--- config.mk ---
export PLATFORM = ihp-sg13g2
export DESIGN_NAME = lane_judge
export DESIGN_NICKNAME = d
export VERILOG_FILES = /design/src/rtl/lane_judge.sv
export SDC_FILE = /design/constraint.sdc
export NUM_CORES = 1
export LEC_CHECK = 0
export ABC_AREA = 1
export BUFFER_PORTS_ARGS = -buffer_cell sg13g2_buf_4
export CORE_MARGIN = 20
export CORE_UTILIZATION = 55
export DETAILED_ROUTE_END_ITERATION = 10
export PLACE_DENSITY = 0.79
export REMOVE_ABC_BUFFERS = 1
export SLEW_MARGIN = 20
export SYNTH_ARGS = -nofsm -noshare
export SYNTH_HDL_FRONTEND = slang
export SYNTH_SLANG_ARGS = --single-unit
export TNS_END_PERCENT = 10
--- constraint.sdc ---
create_clock -name i_clk -period 2.4 [get_ports i_clk]
set_input_delay 0.24 -clock i_clk [delete_from_list [all_inputs] [get_ports i_clk]]
set_output_delay 0.24 -clock i_clk [all_outputs]
set_load 0.05 [all_outputs]
--- src/rtl/lane_judge.sv ---
// lane_judge: controls one falling-coin lane, opens the hit window and scores the player's presses.
// Optional build macro LANE_JUDGE_EARLY_PENALTY_EN: a press while the coin is still travelling is a miss.
module lane_judge #(
  parameter int WINDOW_FRAMES   = 17,
  parameter int TRAVEL_TIMEOUT  = 64,
  parameter int COOLDOWN_FRAMES = 2,
  parameter int SCORE_PER_HIT   = 10
) (
  input  logic        i_clk,
  input  logic        i_rst,
  input  logic        i_v_sync,
  input  logic        i_spawn_req,
  input  logic        i_button,
  input  logic        i_in_position,
  output logic        o_active,
  output logic        o_hit,
  output logic        o_miss,
  output logic        o_spawn_dropped,
  output logic [15:0] o_score,
  output logic [7:0]  o_combo,
  output logic [7:0]  o_best_combo,
  output logic [1:0]  o_state
);

  // state    | meaning
  // IDLE     | coin inactive, waiting for a spawn request or a pending spawn
  // TRAVEL   | coin falling, waiting for in_position or the travel timeout
  // WINDOW   | coin hittable, waiting for a press, zone exit or window expiry
  // COOLDOWN | coin held inactive so it can reset its position before the next spawn
  typedef enum logic [1:0] {
    IDLE     = 2'd0,
    TRAVEL   = 2'd1,
    WINDOW   = 2'd2,
    COOLDOWN = 2'd3
  } state_t;

  localparam logic [7:0]  WINDOW_LAST   = 8'(WINDOW_FRAMES - 1);
  localparam logic [7:0]  TRAVEL_LAST   = 8'(TRAVEL_TIMEOUT - 1);
  localparam logic [7:0]  COOLDOWN_LAST = 8'(COOLDOWN_FRAMES - 1);
  localparam logic [16:0] SCORE_INC     = 17'(SCORE_PER_HIT);

  state_t      state, state_nxt;
  logic [7:0]  frame_cnt, frame_cnt_nxt;
  logic        pending, pending_nxt;
  logic        vs_meta, vs_sync, vs_prev;
  logic        btn_meta, btn_sync, btn_prev;
  logic        frame_tick, press, early_press;
  logic        do_hit, do_miss, do_drop;
  logic        active_nxt;
  logic [16:0] score_sum;
  logic [15:0] score_nxt;
  logic [7:0]  combo_nxt, best_nxt;

  always_ff @(posedge i_clk) begin
    if (i_rst) begin
      vs_meta  <= 1'b0;
      vs_sync  <= 1'b0;
      vs_prev  <= 1'b0;
      btn_meta <= 1'b0;
      btn_sync <= 1'b0;
      btn_prev <= 1'b0;
    end else begin
      vs_meta  <= i_v_sync;
      vs_sync  <= vs_meta;
      vs_prev  <= vs_sync;
      btn_meta <= i_button;
      btn_sync <= btn_meta;
      btn_prev <= btn_sync;
    end
  end

  assign frame_tick = vs_sync & ~vs_prev;
  assign press      = btn_sync & ~btn_prev;

`ifdef LANE_JUDGE_EARLY_PENALTY_EN
  assign early_press = press;
`else
  assign early_press = 1'b0;
`endif

  always_ff @(posedge i_clk) begin
    if (i_rst) begin
      state     <= IDLE;
      frame_cnt <= 8'd0;
      pending   <= 1'b0;
    end else begin
      state     <= state_nxt;
      frame_cnt <= frame_cnt_nxt;
      pending   <= pending_nxt;
    end
  end

  // in_position takes priority over an early press or timeout in TRAVEL
  always_comb begin
    state_nxt     = state;
    frame_cnt_nxt = frame_cnt;
    pending_nxt   = pending;
    do_hit        = 1'b0;
    do_miss       = 1'b0;
    do_drop       = 1'b0;
    if (i_spawn_req && (state != IDLE)) begin
      if (pending) do_drop = 1'b1;
      else         pending_nxt = 1'b1;
    end
    case (state)
      IDLE: begin
        if (i_spawn_req || pending) begin
          state_nxt     = TRAVEL;
          frame_cnt_nxt = 8'd0;
          pending_nxt   = 1'b0;
        end
      end
      TRAVEL: begin
        if (i_in_position) begin
          state_nxt     = WINDOW;
          frame_cnt_nxt = 8'd0;
        end else if (early_press) begin
          do_miss = 1'b1;
        end else if (frame_tick) begin
          if (frame_cnt == TRAVEL_LAST) do_miss = 1'b1;
          else                          frame_cnt_nxt = frame_cnt + 8'd1;
        end
      end
      WINDOW: begin
        if (press) begin
          do_hit = 1'b1;
        end else if (!i_in_position) begin
          do_miss = 1'b1;
        end else if (frame_tick) begin
          if (frame_cnt == WINDOW_LAST) do_miss = 1'b1;
          else                          frame_cnt_nxt = frame_cnt + 8'd1;
        end
      end
      COOLDOWN: begin
        if (frame_tick) begin
          if (frame_cnt == COOLDOWN_LAST) begin
            state_nxt     = IDLE;
            frame_cnt_nxt = 8'd0;
          end else begin
            frame_cnt_nxt = frame_cnt + 8'd1;
          end
        end
      end
    endcase
    if (do_hit || do_miss) begin
      state_nxt     = COOLDOWN;
      frame_cnt_nxt = 8'd0;
    end
  end

  // active follows the state one cycle late, so it rises after TRAVEL entry and falls after COOLDOWN entry
  always_comb begin
    active_nxt = (state == TRAVEL) || (state == WINDOW);
    score_sum  = {1'b0, o_score} + SCORE_INC;
    score_nxt  = o_score;
    combo_nxt  = o_combo;
    best_nxt   = o_best_combo;
    if (do_hit) begin
      score_nxt = score_sum[16] ? 16'hFFFF : score_sum[15:0];
      combo_nxt = (o_combo == 8'hFF) ? 8'hFF : o_combo + 8'd1;
      if (combo_nxt > o_best_combo) best_nxt = combo_nxt;
    end else if (do_miss) begin
      combo_nxt = 8'd0;
    end
  end

  always_ff @(posedge i_clk) begin
    if (i_rst) begin
      o_active        <= 1'b0;
      o_hit           <= 1'b0;
      o_miss          <= 1'b0;
      o_spawn_dropped <= 1'b0;
      o_score         <= 16'd0;
      o_combo         <= 8'd0;
      o_best_combo    <= 8'd0;
    end else begin
      o_active        <= active_nxt;
      o_hit           <= do_hit;
      o_miss          <= do_miss;
      o_spawn_dropped <= do_drop;
      o_score         <= score_nxt;
      o_combo         <= combo_nxt;
      o_best_combo    <= best_nxt;
    end
  end

  assign o_state = state;

endmodule

-- After elaboration in Yosys (flattened, before gate mapping)
Cells that the tools add are included.
- word-level logic and storage cells: 92
- output and inout port bits: 38
- bits of input ports: 6
- register bits: 53
- muxes and demuxes: 35
- $lt $le $gt $ge: 1
- bitwise operators: 5
- add/subtract/negate cells: 3
- reduce and logical (&&, ||, !) cells: 13
- equal/unequal tests: 19
- operator list (cell ; count):
    $mux 8 ; 13
    $pmux 8 s4 ; 1
    $ne 3x3->1 const B ; 6
    $add 16x4->17 const B ; 1
    $add 8x1->8 const B ; 2
    $mux 16 ; 1
    $mux 1 ; 13
    $ne 2x2->1 const B ; 6
    $mux 2 ; 5
    $eq 8x1->1 const B ; 1
    $eq 8x5->1 const B ; 1
    $eq 8x6->1 const B ; 1
    $eq 8x8->1 const B ; 1
    $gt 8x8->1 ; 1
    $reduce_and 8->1 ; 1
    $pmux 2 s3 ; 1
    $reduce_and 5->1 ; 1
    $eq 2x2->1 const B ; 2
    $reduce_bool 2->1 ; 2
    $reduce_bool 4->1 ; 1
    $reduce_or 2->1 ; 2
    $logic_or 1x1->1 ; 3
    $not 1->1 ; 3
    $and 1x1->1 ; 2
    other kinds (5) ; 5

-- Longest topological paths before layout
Gate-level depths: netlist of run 1.
- word-level depth: 9
- depth in mapped cells: 15
- mapped depth without buffers: 15

-- Worst setup path after synthesis of run 1
No wires, ideal clock.
- path kind: reg2reg
- from: register state[1], in the netlist o_state[1]
- to: register o_score[14]
- arrival time: 1651 ps
- setup slack: 617 ps
- period minus slack after synthesis: 1783 ps
- stages on the path, launching flop included: 13
- required time: 2269 ps
- setup time: 131 ps
- buffers on the path: 0
- path through: dfrbpq_1 nand2_2 nor2_2 nand3_1 nand2b_1 nand2b_2 nor3_2 nand2_1 nor3_2 nand2_2 nor2_2 xnor2_1 a21oi_1
- word-level cells in the longest chain between the ends: 2
- RTL lines (item ; line ; RTL):
    start, declared ; 42 ; state_t state, state_nxt;
    start signal, assigned ; 87 ; state <= state_nxt;
    $eq 2x2->1 ; 105 ; case (state)
    $mux 1 ; 105 ;
    end signal, assigned ; 181 ; o_score <= score_nxt;
    end, declared ; 19 ; output logic [15:0] o_score,
No other way between the ends.
A chain may end at the register's enable or synchronous reset.

-- Worst setup path after layout of run 1
- from: register state[1], in the netlist o_state[1]
- to: register o_score[7]
Same word-level chain as after synthesis.

==> metrics.txt, run 1 <==
Final Power about 1900 uW; vias in the first global route about 2,400; # Taps 0; RSZ-0062 raised after global routing no; Worst Tran Pin Value 323 ps; Avg Cell Area, Syn 14.9 um^2; leakage power figure between 0.15 and 0.2 uW; Clk Latency, worst-skew pair approximately 230 ps; final hold violations 0; share of the yosys chip area belonging to registers between 50 and 60%; routed vias/inst around 5.2; Post-Syn Area between 5000 and 6000 um^2; CTS Hold Bufs 0; drt pass-1 iters 4; XOR/XNOR Fraction of Synth Area between 3 and 4%; critical path class reg2reg; FF-to-FF setup slack ~320 ps; die span in x 136 um; initial DRC count 160; Simple-Gate Fraction of Synth Area 25.9%; starting density of the core between 50% and 60%; drt drc 0; I/O Pins 44; Area growth syn-to-layout 23.1%; Data required, critical path 2500 ps; antenna violations before repair 0; Compound-Gate Fraction of Synth Area between 10% and 20%; post-CTS resize count 0; slew margin rel. between 80 and 90%; Metal4 WL post-DR between 200 and 250 um; clock buffer depth 2; global-route wire length before repair around 14,000 um; worst setup path endpoint o_score[7]$_SDFFE_PP0P_; Fin Setup TNS 0 ps; Max Freq 0.480 GHz; Worst Setup SP o_state[1]$_SDFFE_PP0P_; Metal2 Wirelength between 4000 and 5000 um; Yosys warning count 1; post-synth cell types 27; htree depth 3; WL Metal3 between 3000 and 4000 um; Final HPWL DP about 7000 um; crit path DAT 2190 ps; wire per inst roughly 19 um; share of cells above drive strength 1 16.7%; Clock Pin Slew Worst Setup and Hold Paths 50 ps; CTS tree built; kind of end point of the critical path flop; CTS sink count between 50 and 60; die height between 100 and 150 um; pins over their fanout limit 0; routability-driven placement congestion ratio around 0.5; commonest cells after routing, fill and taps aside 53 x inv_1, 53 x dfrbpq_1, 53 x tiehi, 52 x nand2_1, 52 x buf_4; MaxCap Viol Count 0; Tmin final approximately 2100 ps; Inserted Clock Buffers 9; final setup violation count 0; mux cell area share after synthesis 0%; GRT Overall Usage about 6.8%; core area a little under 9000 um^2; Post-DRT Antenna Nets 0; num rows 24; number of buffers added on ports 43; status complete, no violations; Clock Skew ~6.4 ps; Mapped Cells between 300 and 400; R2R cell count 11; top_reg_cell synth dfrbpq_1; reg2reg end o_score[7]$_SDFFE_PP0P_; Nets about 450; peak supply drop about 3200 uV; die area ~18,000 um^2; Post-Route WL 8650 um; Pwr Density 314 nW/um^2; DR vias about 2,300; Max FO, Critical Path 8; HP Class in2reg; largest net degree at the start of global routing 9; period utilization between 80% and 90%; Root Driver buf_4; main combinational cell family by area after synthesis simple AND/OR/NAND/NOR gates; # Post-CTS Setup Buffers 0; final slew viol count 0; Place WS 331 ps; startpoint types flop; fin worst setup slack roughly 320 ps; antenna cell count 0; GRT Residual Overflow 0; worst r2r src o_state[1]$_SDFFE_PP0P_; FF+latch count, synth 53
-- state kept, by name (all words and copies together), names as in the netlist --
| signal | flops |
|---|---|
| o_score | 16 |
| frame_cnt | 8 |
| o_best_combo | 8 |
| o_combo | 8 |
| o_state | 2 |
| btn_meta | 1 |
| btn_prev | 1 |
| btn_sync | 1 |
| o_active | 1 |
| o_hit | 1 |
| o_miss | 1 |
| o_spawn_dropped | 1 |
| pending | 1 |
| vs_meta | 1 |
| vs_prev | 1 |
| vs_sync | 1 |
-- how the worst min path moves through the flow --
stage,start,endpoint,slack (ps),depth (start not counted)
2_1_floorplan,btn_meta$_SDFF_PP0_,btn_sync$_SDFF_PP0_,240,1
3_3_place_gp,vs_meta$_SDFF_PP0_,vs_sync$_SDFF_PP0_,250,1
3_5_place_dp,vs_meta$_SDFF_PP0_,vs_sync$_SDFF_PP0_,250,1
4_1_cts,i_button,btn_meta$_SDFF_PP0_,150,2
5_1_grt,i_button,btn_meta$_SDFF_PP0_,130,2
6_report,i_spawn_req,o_spawn_dropped$_SDFF_PP0_,160,3
-- cell usage after synthesis, drive strengths merged (3+ instances only) --
cell type   n  area [um^2]
buf         5         52.6
o21ai      18          163
nor2       39          294
nand4       3         32.7
xor2        3         43.5
nand2      57          432
nand3      14          127
dfrbpq     53         2600
a22oi      12          130
a21oi      30          327
nor4        4         43.5
and2        3         27.2
inv        51          283
nor3       14          149
nand2b      6         59.9
xnor2       8          116
nor2b      14          127
-- layer usage --
layer	global-route usage [%]	part of all wire, %	vias to the layer above
Metal1	-	-	1302
Metal2	17.1	53	969
Metal3	10.8	44	52
Metal4	0.0519	2.8	2
Metal5	0	0.069	-
-- cell type report --
class                           instances  area, um^2
Clock buffer                            9         131
Clock inverter                          3        16.3
Fill cell                             439        2470
Inverter                               51         283
Multi-Input combinational cell        227        2100
Sequential cell                        53        2600
Tie cell                               53         385
Timing Repair Buffer                   52         689
-- stage by stage --
| step | cells | area (um^2) | util, % | hold slack, ps |
|---|---|---|---|---|
| floorplan | 384 | 5360 | - | 243 |
| global placement | 436 | 6050 | 69.8 | 248 |
| detailed placement | 436 | 6050 | 69.8 | 252 |
| CTS | 448 | 6200 | 71.5 | 149 |
| global route | 448 | 6200 | 71.5 | 129 |
| finish | 448 | 6200 | 71.5 | 160 |
-- cells by family after synthesis --
family / after synthesis
AO/OA/AOI/OAI: 61
XOR/XNOR: 11
buffers and inverters: 56
flip-flops: 53
other: 1
AND/OR/NAND/NOR: 155
-- power by group --
| group | switching [uW] | internal [uW] |
|---|---|---|
| sequential | 26.2 | 1260 |
| combinational | 226 | 107 |
| clock | 189 | 142 |
-- critical path, cell delays in order, from the launching register on --
cell      delay (ps)
dfrbpq_1         280
nand2_2          110
nor2_2           170
nand3_1          180
nand2b_1         140
nand2b_2         150
nor3_2           150
nand3_1          220
nor2_2           110
nand2_2          110
buf_1            230
a21oi_2           90
Note: power is estimated with default switching activity, not from simulation.
==> run 2, diff against run 1 <==
- PLACE_DENSITY: 0.79 -> default
- PLACE_DENSITY_LB_ADDON: default -> 0.2
- clock period: 2.4 -> 2.7 ns (I/O delays scaled with it)
==> metrics.txt, run 2 (synthesis gave the netlist of run 1 again) <==
Fin Setup TNS 0 ps (unchanged); CTS tree built; clock buffer depth 2 (unchanged); clock power share 16.9% (about the same); Post-DRT Antenna Nets 0 (unchanged); global-route wire length before repair 14,100 um (+0.77%); num rows 24 (unchanged); share of cells above drive strength 1 16.7% (unchanged); fin worst setup slack 627 ps (+311 ps); die height 136 um (unchanged); final setup violation count 0 (unchanged); Data required, critical path 2800 ps (+300 ps); MaxCap Viol Count 0 (unchanged); HP Class in2reg; GRT Residual Overflow 0 (unchanged); P_sw 394 uW (-11%); Sw Ratio 22.7% (+0.046 points); max reg flops 16 (unchanged); Clock Pin Slew Worst Setup and Hold Paths 50 ps (about the same); slew margin rel. 86.9% (-0.20 points); core area 8670 um^2 (unchanged); WHS 185 ps (+24.2 ps); starting density of the core 58.1% (unchanged); GRT Overall Usage 6.84% (+0.045 points); Final Non-Filler Cells 448 (unchanged); Tmin final 2070 ps (-11.3 ps); Metal4 WL post-DR 331 um (+37%); routability-driven placement congestion ratio 0.506 (+1.3%); largest reg by FF count o_score; final slew viol count 0 (unchanged); Comb power frac 17.2% (about the same); drt drc 0 (unchanged); period utilization 76.8% (-10 points); vias in the first global route 2,344 (-1.5%); # Post-CTS Setup Buffers 0 (unchanged); Root Driver buf_4; Pwr Density 280 nW/um^2 (-11%); Inserted Clock Buffers 9 (unchanged); I/O Pins 44 (unchanged); Post-Route WL 8880 um (+2.6%); Clk Latency, worst-skew pair 230 ps (about the same); wire per inst 19.8 um (+2.6%); Worst Setup SP o_state[1]$_SDFFE_PP0P_; post-CTS resize count 0 (unchanged); Int Pwr 1340 uW (-11%); DR vias 2,398 (+3.1%); drt pass-1 iters 4 (unchanged); critical path class reg2reg; status complete, no violations; kind of end point of the critical path flop; pins over their fanout limit 0 (unchanged); Place WS 652 ps (+322 ps); Clock Skew 5.48 ps (-0.872 ps); peak supply drop 2610 uV (-18%); htree depth 3 (unchanged); WL Metal3 3770 um (-1.0%); RSZ-0062 raised after global routing no; number of buffers added on ports 43 (unchanged); die span in x 136 um (unchanged); worst r2r src o_state[1]$_SDFFE_PP0P_; crit path DAT 2180 ps (about the same); CTS Hold Bufs 0 (unchanged); final hold violations 0 (unchanged); initial DRC count 85 (-47%); commonest cells after routing, fill and taps aside 53 x inv_1, 53 x dfrbpq_1, 53 x tiehi, 52 x nand2_1, 52 x buf_4; Final Power 1730 uW (-11%); startpoint types flop; dpl cells 436 (unchanged); Nets 453 (unchanged); Max FO, Critical Path 8 (unchanged); Worst Tran Pin Value 329 ps (+5.13 ps); Final HPWL DP 7100 um (+1.7%); antenna cell count 0 (unchanged); CTS sink count 53 (unchanged); Metal2 Wirelength 4770 um (+4.0%); antenna violations before repair 0 (unchanged); # Taps 0 (unchanged); Sequential Power Share 65.9% (about the same); leakage power figure 0.184 uW (unchanged); Max Freq 0.482 GHz (+0.55%); routed vias/inst 5.35 (+3.1%); die area 18,400 um^2 (unchanged); Hold Startpoint i_rst; largest net degree at the start of global routing 9 (unchanged); Area growth syn-to-layout 23.1% (unchanged)
-- run 2: cell counts in the layout (fill, tap and decap cells not counted) --
No cell type changed its count.
-- run 2: final timing paths --
kind | to | slack, ps | cells past startpoint
worst max register to register | o_score[6]$_SDFFE_PP0P_ | 630 | 11
worst min-delay path | o_score[15]$_SDFFE_PP0P_ | 180 | 2
worst min register to register | vs_sync$_SDFF_PP0_ | 260 | 1
worst max-delay path | o_score[6]$_SDFFE_PP0P_ | 630 | 11
-- run 2: metrics by stage --
stage          util (%)  instance area, um^2
6_report           71.5                 6200
2_1_floorplan         -                 5360
3_5_place_dp       69.8                 6050
4_1_cts            71.5                 6200
5_1_grt            71.5                 6200
3_3_place_gp       69.8                 6050
-- run 2: layer usage --
layer   track usage [%]  share of wire (%)  vias up
Metal4            0.156                3.7        0
Metal3             10.2                 43       58
Metal5                0                  0        -
Metal1                -                  -     1305
Metal2             17.9                 54     1035
-- run 2: area by class of cell --
cell class / count / area [um^2]
clock inverter: 3 / 16.3
inverter: 51 / 283
tie: 53 / 385
multi-input combinational: 227 / 2100
timing repair buffer: 52 / 689
sequential: 53 / 2600
fill: 432 / 2470
clock buffer: 9 / 131
-- run 2: critical path, stage by stage (launching register included) --
cell	delay (ps)
dfrbpq_1	270
nand2_2	110
nor2_2	180
nand3_1	190
nand2b_1	150
nand2b_2	150
nor3_2	150
nand3_1	200
nor2_2	110
nand2_2	110
buf_1	220
a21oi_2	100
-- run 2: power by group through the flow --
| stage | combinational [uW] | clock, uW | sequential (uW) |
|---|---|---|---|
| after CTS | 297 | 302 | 1140 |
| after detailed placement | 295 | 0 | 1160 |
| after global routing | 331 | 329 | 1140 |
| after floorplan | 155 | 0 | 1200 |
| final | 298 | 293 | 1140 |
| after global placement | 287 | 0 | 1160 |
==> run 3, diff against run 2 <==
- clock period: 2.7 -> 2 ns (I/O delays scaled with it)
==> metrics.txt, run 3 (synthesis gave the netlist of run 1 again) <==
status complete, no violations; drt drc 0 (unchanged); antenna cell count 0 (unchanged); Metal4 WL post-DR 311 um (-6.0%); critical path class reg2reg; Max FO, Critical Path 7 (-1); MaxCap Viol Count 0 (unchanged); Fin Setup TNS 0 ps (unchanged); GRT Overall Usage 6.79% (-0.051 points); htree depth 3 (unchanged); filler cell count 418 (-3.2%); Final Power 2340 uW (+35%); wire per inst 19.0 um (-4.1%); Reg area 2600 um^2 (about the same); Nets 458 (+1.1%); share of cells above drive strength 1 17.4% (+0.70 points); leakage power figure 0.184 uW (+0.45%); max reg flops 16 (unchanged); DR vias 2,400 (+0.083%); slew margin rel. 86.0% (-0.85 points); Root Driver buf_4; startpoint types flop; Clk Latency, worst-skew pair 230 ps (about the same); die height 136 um (unchanged); Clock Pin Slew Worst Setup and Hold Paths 50 ps (about the same); FF-to-FF setup slack 220 ps (-410 ps); area occupied by multi-input gates 2110 um^2 (+0.52%); CTS tree built; worst path cell trace nand3_1, nor3_2, nand4_1, buf_2, nand2_1, nand2_1, nand2_1, nand2_1, nand2_1, nand2_1, nand2_1, nand2_1, nand2_2, nand2_2, nand2_1, nor2b_1; largest reg by FF count o_score; RSZ-0062 raised after global routing no; final slew viol count 0 (unchanged); Placement Cell Area 6070 um^2 (+0.27%); final hold violations 0 (unchanged); WL Metal3 3800 um (+0.79%); Data required, critical path 2110 ps (-690 ps); CTS Hold Bufs 0 (unchanged); CP max stage cell dfrbpq_1; Post-DRT Antenna Nets 0 (unchanged); Clock Skew 5.81 ps (+0.334 ps); final setup violation count 0 (unchanged); routability-driven placement congestion ratio 0.504 (-0.36%); Area growth syn-to-layout 24.1%; global-route wire length before repair 14,000 um (-0.57%); drt pass-1 iters 4 (unchanged); pins over their fanout limit 0 (unchanged); kind of end point of the critical path flop; routed vias/inst 5.30 (-1.0%); clock buffer depth 2 (unchanged); CTS sink count 53 (unchanged); # Taps 0 (unchanged); number of buffers added on ports 43 (unchanged); antenna violations before repair 0 (unchanged); Worst Tran Pin Value 350 ps (+21.3 ps); crit path DAT 1890 ps (-290 ps); largest net degree at the start of global routing 9 (unchanged); Pwr Density 375 nW/um^2 (+34%); Inserted Clock Buffers 9 (unchanged); HP Class in2reg; period utilization 89.2% (+12 points); Final HPWL DP 6920 um (-2.5%); die area 18,400 um^2 (unchanged); die span in x 136 um (unchanged); Metal2 Wirelength 4490 um (-5.8%); starting density of the core 58.1% (unchanged); initial DRC count 148 (+74%); Max Freq 0.561 GHz (+16%); peak supply drop 11,400 uV (+340%); commonest cells after routing, fill and taps aside 53 x inv_1, 53 x tiehi, 52 x nand2_1, 52 x dfrbpq_1, 52 x buf_4; Tmin final 1780 ps (-290 ps); core area 8670 um^2 (unchanged); vias in the first global route 2,411 (+2.9%); num rows 24 (unchanged); fin area 6250 um^2 (+0.85%); most frequent CP cell nand2_1; GRT Residual Overflow 0 (unchanged); I/O Pins 44 (unchanged); Post-Route WL 8610 um (-3.0%); max incr delay on CP 250 ps (-20 ps)
## run 3: final cells by class
class | instances | share of cell area (%)
inverters | 51 | 4.53
clock inverters | 3 | 0.261
clock buffers | 9 | 2.09
repair buffers | 57 | 11.7
tie cells | 53 | 6.15
flip-flops and latches | 53 | 41.6
multi-input cells | 227 | 33.7
## run 3: where the power goes
| part | switching (uW) | internal, uW | total [uW] |
|---|---|---|---|
| Clock | 223 | 171 | 393 |
| Sequential | 30.6 | 1510 | 1540 |
| Combinational | 275 | 133 | 408 |
## run 3: critical path, delay by kind of cell (launching register included)
kind	cells	cell delay, ps
simple gates	15	1280
flops	1	250
buf+inv	1	120
## run 3: layer usage
metal	part of all wire (%)	track usage [%]	up-vias
Metal4	3.6	0	0
Metal5	0	0	-
Metal1	-	-	1311
Metal3	44	10.6	62
Metal2	52	17.4	1027
## run 3: final timing paths
check,end,cells past startpoint,start
max,o_best_combo[5]$_SDFFE_PP0P_,16,o_combo[1]$_SDFFE_PP0P_
min,vs_meta$_SDFF_PP0_,2,i_v_sync
max reg2reg,o_best_combo[5]$_SDFFE_PP0P_,16,o_combo[1]$_SDFFE_PP0P_
min reg2reg,btn_sync$_SDFF_PP0_,1,btn_meta$_SDFF_PP0_
## run 3: what timing repair did
action                                  in CTS  in global routing
setup buffers                                0                  3
gates resized for setup                      0                  2
endpoints found under the setup margin       0                 14
## run 3: stage by stage
| stage | utilization [%] | cells | hold slack [ps] | setup slack, ps |
|---|---|---|---|---|
| after floorplan | - | 384 | 243 | 160 |
| after global placement | 70.0 | 438 | 248 | 269 |
| after detailed placement | 70.0 | 438 | 250 | 141 |
| after CTS | 71.7 | 450 | 101 | 106 |
| after global routing | 72.1 | 453 | 87.1 | 36.4 |
| final | 72.1 | 453 | 115 | 217 |
